<file path="src/rtl/wb_regfile_scoreboard.sv">
// Integer register file with a per-register pending-write scoreboard.
// Decode reads and hazard stalls are combinational; the write-back port retires pending marks.
module wb_regfile_scoreboard #(
  parameter int XLEN   = 32,
  parameter int NREGS  = 32,
  parameter int ADDR_W = 5,
  parameter int CNT_W  = 2
) (
  input  logic              clk_i,
  input  logic              rst_i,
  input  logic [ADDR_W-1:0] dec_rs1_addr_i,
  input  logic [ADDR_W-1:0] dec_rs2_addr_i,
  input  logic              dec_rs1_use_i,
  input  logic              dec_rs2_use_i,
  input  logic [ADDR_W-1:0] dec_rd_addr_i,
  input  logic              dec_rd_write_i,
  input  logic              dec_issue_i,
  output logic [XLEN-1:0]   dec_rs1_data_o,
  output logic [XLEN-1:0]   dec_rs2_data_o,
  output logic              dec_stall_o,
  input  logic              wb_write_enable_i,
  input  logic [ADDR_W-1:0] wb_write_addr_i,
  input  logic [XLEN-1:0]   wb_write_data_i,
  output logic [NREGS-1:0]  busy_mask_o,
  output logic              sb_err_o
);

  localparam logic [CNT_W-1:0] CNT_MAX = {CNT_W{1'b1}};
  localparam logic [CNT_W-1:0] CNT_ONE = CNT_W'(1);

  logic [XLEN-1:0]  regs_q [NREGS];
  logic [CNT_W-1:0] cnt_q  [NREGS];
  logic             sb_err_q;

  logic [NREGS-1:0] wb_hit;
  logic [NREGS-1:0] inc_hit;
  logic [NREGS-1:0] cnt_zero;
  logic             rs1_pend;
  logic             rs2_pend;
  logic             rd_sat;
  logic             accept;

  // One-hot write-back decode; x0 never decodes so it is never written or retired.
  always_comb begin
    wb_hit = '0;
    if (wb_write_enable_i && (wb_write_addr_i != '0))
      wb_hit[wb_write_addr_i] = 1'b1;
  end

  always_comb begin
    cnt_zero = '0;
    for (int r = 0; r < NREGS; r++)
      cnt_zero[r] = (cnt_q[r] == '0);
  end

  // A same-cycle write-back retiring the last pending write clears the hazard.
  always_comb begin
    rs1_pend = 1'b0;
    rs2_pend = 1'b0;
    rd_sat   = 1'b0;
    if (dec_rs1_addr_i != '0)
      rs1_pend = !cnt_zero[dec_rs1_addr_i] &&
                 !(wb_hit[dec_rs1_addr_i] && (cnt_q[dec_rs1_addr_i] == CNT_ONE));
    if (dec_rs2_addr_i != '0)
      rs2_pend = !cnt_zero[dec_rs2_addr_i] &&
                 !(wb_hit[dec_rs2_addr_i] && (cnt_q[dec_rs2_addr_i] == CNT_ONE));
    if (dec_rd_addr_i != '0)
      rd_sat = (cnt_q[dec_rd_addr_i] == CNT_MAX) && !wb_hit[dec_rd_addr_i];
  end

  always_comb begin
    dec_stall_o = dec_issue_i && ((dec_rs1_use_i && rs1_pend) ||
                                  (dec_rs2_use_i && rs2_pend) ||
                                  (dec_rd_write_i && rd_sat));
    accept      = dec_issue_i && !dec_stall_o;
  end

  always_comb begin
    inc_hit = '0;
    if (accept && dec_rd_write_i && (dec_rd_addr_i != '0))
      inc_hit[dec_rd_addr_i] = 1'b1;
  end

  always_comb begin
    if (dec_rs1_addr_i == '0)
      dec_rs1_data_o = '0;
    else if (wb_write_enable_i && (wb_write_addr_i == dec_rs1_addr_i))
      dec_rs1_data_o = wb_write_data_i;
    else
      dec_rs1_data_o = regs_q[dec_rs1_addr_i];
  end

  always_comb begin
    if (dec_rs2_addr_i == '0)
      dec_rs2_data_o = '0;
    else if (wb_write_enable_i && (wb_write_addr_i == dec_rs2_addr_i))
      dec_rs2_data_o = wb_write_data_i;
    else
      dec_rs2_data_o = regs_q[dec_rs2_addr_i];
  end

  // Saturation stall guarantees an accepted increment never wraps the counter.
  always_ff @(posedge clk_i or posedge rst_i) begin
    if (rst_i) begin
      for (int r = 0; r < NREGS; r++) begin
        regs_q[r] <= '0;
        cnt_q[r]  <= '0;
      end
    end else begin
      for (int r = 1; r < NREGS; r++) begin
        if (wb_hit[r])
          regs_q[r] <= wb_write_data_i;
        case ({inc_hit[r], wb_hit[r]})
          2'b10:   cnt_q[r] <= cnt_q[r] + CNT_ONE;
          2'b01:   if (!cnt_zero[r]) cnt_q[r] <= cnt_q[r] - CNT_ONE;
          default: cnt_q[r] <= cnt_q[r];
        endcase
      end
    end
  end

  always_ff @(posedge clk_i or posedge rst_i) begin
    if (rst_i)
      sb_err_q <= 1'b0;
    else if (|(wb_hit & cnt_zero))
      sb_err_q <= 1'b1;
  end

  always_comb begin
    busy_mask_o = ~cnt_zero;
    busy_mask_o[0] = 1'b0;
  end

  assign sb_err_o = sb_err_q;

endmodule

</file>
<file path="config.mk">
export PLATFORM = asap7
export DESIGN_NAME = wb_regfile_scoreboard
export DESIGN_NICKNAME = d
export VERILOG_FILES = /design/src/rtl/wb_regfile_scoreboard.sv
export SDC_FILE = /design/constraint.sdc
export NUM_CORES = 2
export LEC_CHECK = 0
export BUFFER_PORTS_ARGS = -buffer_cell BUFx2_ASAP7_75t_R
export CAP_MARGIN = 20
export CORE_AREA = 1.2 1.2 47 47.2
export CORNER = BC
export DETAILED_ROUTE_END_ITERATION = 8
export DIE_AREA = 0 0 48.2 48.4
export PLACE_DENSITY = 0.8
export RECOVER_POWER = 25
export SYNTH_ARGS = -nofsm -noshare
export SYNTH_HDL_FRONTEND = slang
export SYNTH_SLANG_ARGS = --single-unit
</file>
<file path="constraint.sdc">
# times in ps, capacitances in fF
create_clock -name clk_i -period 4930 [get_ports clk_i]
set_clock_uncertainty 5 [all_clocks]
set_input_delay 493 -clock clk_i [delete_from_list [all_inputs] [get_ports clk_i]]
set_output_delay 493 -clock clk_i [all_outputs]
set_load 0.5 [all_outputs]
</file>
==> summary.md <==
| Metric | Value |
|---|---|
| VDD IR-drop max | `0.483 mV` |
| Root Driver | `BUFx16f` |
| Violated checks | `max-capacitance violations, max-slew violations` |
| Post-CTS Setup Repair Bufs | `0` |
| CTS buffer count | `between 50 and 60` |
| Power per cell area | `1000 mW/mm^2` |
| Min Clock Period, post-route | `1556 ps` |
| Crit path DAT | `1058 ps` |
| DRT Pass-1 Iters | `7` |
| Register area share after synthesis | `a little under two fifths` |
| Fmax achieved | `643 MHz` |
| Top cell type's share of synthesized area | `roughly 38%` |
| DRT antenna net count | `0` |
| Post-synthesis instance total | `8286` |
| Fin Setup TNS | `0 ps` |
| PortBufs | `~160` |
| CTS H-tree depth | `2` |
| Startpoint Class | `input pin` |
| Slowest stage delay, CP | `between 70 and 80 ps` |
| Synth area leaders | `DFFASRHQNx1, NAND2x1, OA21x2` |
| Seq cells post-synth | `between 1000 and 1500` |
| Wl on M2 | `between 8000 and 9000 um` |
| Gr ovfl total | `0` |
| CTS tree | `done` |
| Share of layout cells above drive strength 1 | `around a third` |
| Critical path's slowest cell | `OA211x2` |
| Design area | `around 0.0011 sq mm` |
| RSZ-0062 raised after global routing | `no` |
| I/O pin count | `between 150 and 200` |
| M3 routed WL | `approximately 16000 um` |
| Num rows | `between 150 and 200` |
| Outcome | `complete, but fails checks` |
| CTS max path bufs | `3` |
| Later-pin clock latency in the skew report | `between 80 and 90 ps` |
| Initial Util | `50.8%` |
| Tot GR Track Use | `between 10% and 20%` |
| Largest area contributor in the netlist | `DFFASRHQNx1` |
| Final period util | `between 30% and 40%` |
| Post_cts resized | `0` |
| Largest net degree at the start of global routing | `approximately 120` |
| Max_slew headroom | `-72.7%` |
| Crit path cell chain | `BUFx8, BUFx6f, BUFx6f, BUFx6f, OA211x2, OR3x1, OA211x2, OR4x1, OA211x2, AO21x1, AND2x2, BUFx2` |
| Initial DRC Count | `3389` |
| Syn_area_per_cell | `between 0.1 and 0.15 sq um` |
| Yosys warning total | `1` |
| Leakage | `just under 0.6 uW` |
| M4 routed WL | `approximately 8400 um` |
| Hpwl dp | `slightly below 20000 um` |
| Core area | `between 0.002 and 0.0025 sq mm` |
| WP buf/inv | `5` |
| Final Hold Fails | `0` |
| GPL Wtd Cong | `0.634` |
| Dpl cell area | `between 0.001 and 0.0015 sq mm` |
| Die Height | `48.4 um` |
| Hold Buf Count CTS | `0` |
| CP top delay family | `buffers and inverters` |
| Fillers | `roughly 10000` |
| Final Max Slew Viols | `roughly 500` |
| Post-layout nets | `~8800` |
| Setup Crit Path Kind | `input pin to output port` |
| DRC viols | `0` |
| Crit. End Element | `output port` |
| Post-DR vias/cell | `approximately 9.7` |
| Vias in the first global route | `75700` |
| Final setup viols | `0` |
| Cell variety after synth | `46` |
| Die area | `~0.0023 sq mm` |
| Worst min path class | `flip-flop to flip-flop` |
| Area growth syn-to-layout | `4.38%` |
| Global-route wire length before repair | `approximately 49000 um` |
| CTS Sinks | `1055` |
| Wire length per cell | `about 3.8 um` |
| Die W | `approximately 48 um` |
| Slew @ Worst Pin | `between 500 and 600 ps` |
| Ant diodes | `0` |
| Max-cap violations | `2` |
| Crit path required time | `4432 ps` |
| Async SR Flop Fraction | `100%` |
| Main synth FF type | `DFFASRHQNx1` |
| Mapped Area | `around 0.0011 sq mm` |
| Drt total wl | `35200 um` |
| Crit-path max FO | `approximately 120` |
| Via count | `89600` |
| Clk slew on worst S/H paths | `roughly 13 ps` |
-- worst register-to-register path, delay by kind of cell (launching register included) --
| family | cells | stage delay (ps) |
|---|---|---|
| compound gates | 2 | 50 |
| buf+inv | 1 | 19 |
| flops | 1 | 57 |
| simple gates | 7 | 267 |
-- final cells by class --
| class | instances | area (sq um) | share of cell area (%) |
|---|---|---|---|
| tie cells | 1056 | 46.2 | 4.17 |
| inverters | 575 | 25.3 | 2.29 |
| repair buffers | 273 | 23.5 | 2.12 |
| flip-flops and latches | 1055 | 400 | 36.1 |
| well taps | 423 | 12.3 | 1.11 |
| clock buffers | 78 | 27.2 | 2.46 |
| clock inverters | 17 | 2.00 | 0.180 |
| multi-input cells | 5767 | 571 | 51.6 |
-- logic make-up after synthesis --
kind of cell,Yosys count,share of synthesized area [%]
AOI/OAI and AO/OA,3242,32.4
and+or+nand+nor,2511,21.1
buffers and inverters,1462,8.62
DFF,1055,37.7
xor gates and xnor gates,14,0.213
other,2,0.00824
-- metal layers --
layer	share of wire (%)	GRT usage, %
M7	0.094	0.130
M2	25	37.7
M4	24	9.50
M3	45	33.5
M6	0.52	0.430
M5	4.5	4.70
-- final timing paths --
check / start / endpoint / slack, ps / cells after the start
max: dec_rs2_addr_i[1] / dec_rs2_data_o[17] / 3374 / 12
min: cnt_q[2] / cnt_q[3] / 41 / 1
max reg2reg: cnt_q[45] / cnt_q[58] / 4516 / 10
min reg2reg: cnt_q[2] / cnt_q[3] / 41 / 1
max in group asynchronous: rst_i / regs_q[406] / 3916 / 6
min in group asynchronous: rst_i / regs_q[731] / 425 / 2
-- synthesized netlist by cell type (9+ instances only) --
cell / count
OR3x1: 293
AO32x1: 37
AND2x2: 126
DFFASRHQNx1: 1055
OA21x2: 1153
NAND2x1: 1487
OR4x1: 89
AND4x1: 40
AND3x1: 133
OAI22x1: 54
AOI21x1: 27
BUFx3: 41
OR2x2: 153
INVx1: 570
AOI211x1: 13
OA22x2: 12
BUFx2: 834
AO21x1: 794
NAND3x1: 9
AND5x1: 14
AO221x1: 64
NOR2x1: 151
OA211x2: 999
OAI21x1: 61
-- stage by stage --
stage	setup WS (ps)	util (%)	total power (uW)	instances	hold slack [ps]
after floorplan	2389	-	804	9340	37.7
after global placement	3442	51.7	809	9147	38.9
after detailed placement	3454	51.7	815	9148	40.3
after CTS	3455	53.1	1100	9243	40.4
after global routing	3379	53.1	1130	9244	42.4
final	3374	53.1	1110	9244	40.7
-- power breakdown --
group	leakage [uW]	switching [uW]	internal, uW
registers	0.127	56.4	381
logic	0.430	175	208
clock network	0.0290	121	167
total	0.587	352	755
-- cell usage in the layout (no fill, tap or decap), types with 12 or more instances in the layout --
cell type    synthesis  routed
OA22x2              12      12
OR2x2              153     153
OR4x1               89      89
NAND2x2              0      20
BUFx8                0      12
AND5x1              14      14
AO221x1             64      64
OA21x2            1153    1153
BUFx24               0      49
OR3x1              293     292
AND2x2             126     124
OA211x2            999     999
TIEHIx1              1    1055
BUFx2              834     167
AOI21x1             27      27
AOI211x1            13      13
NAND2x1           1487    1467
AND3x1             133     129
NOR2x1             151     149
INVx1              570     567
AO21x1             794     794
BUFx6f               6      23
DFFASRHQNx1       1055    1055
OAI22x1             54      54
OAI21x1             61      61
BUFx3               41      84
AO32x1              37      37
AND4x1              40      39
-- flip-flops by register name (all words and copies together) (netlist names) --
register,flops
cnt_q,62
regs_q,992
sb_err_o,1
(Power assumes the default switching activity.)
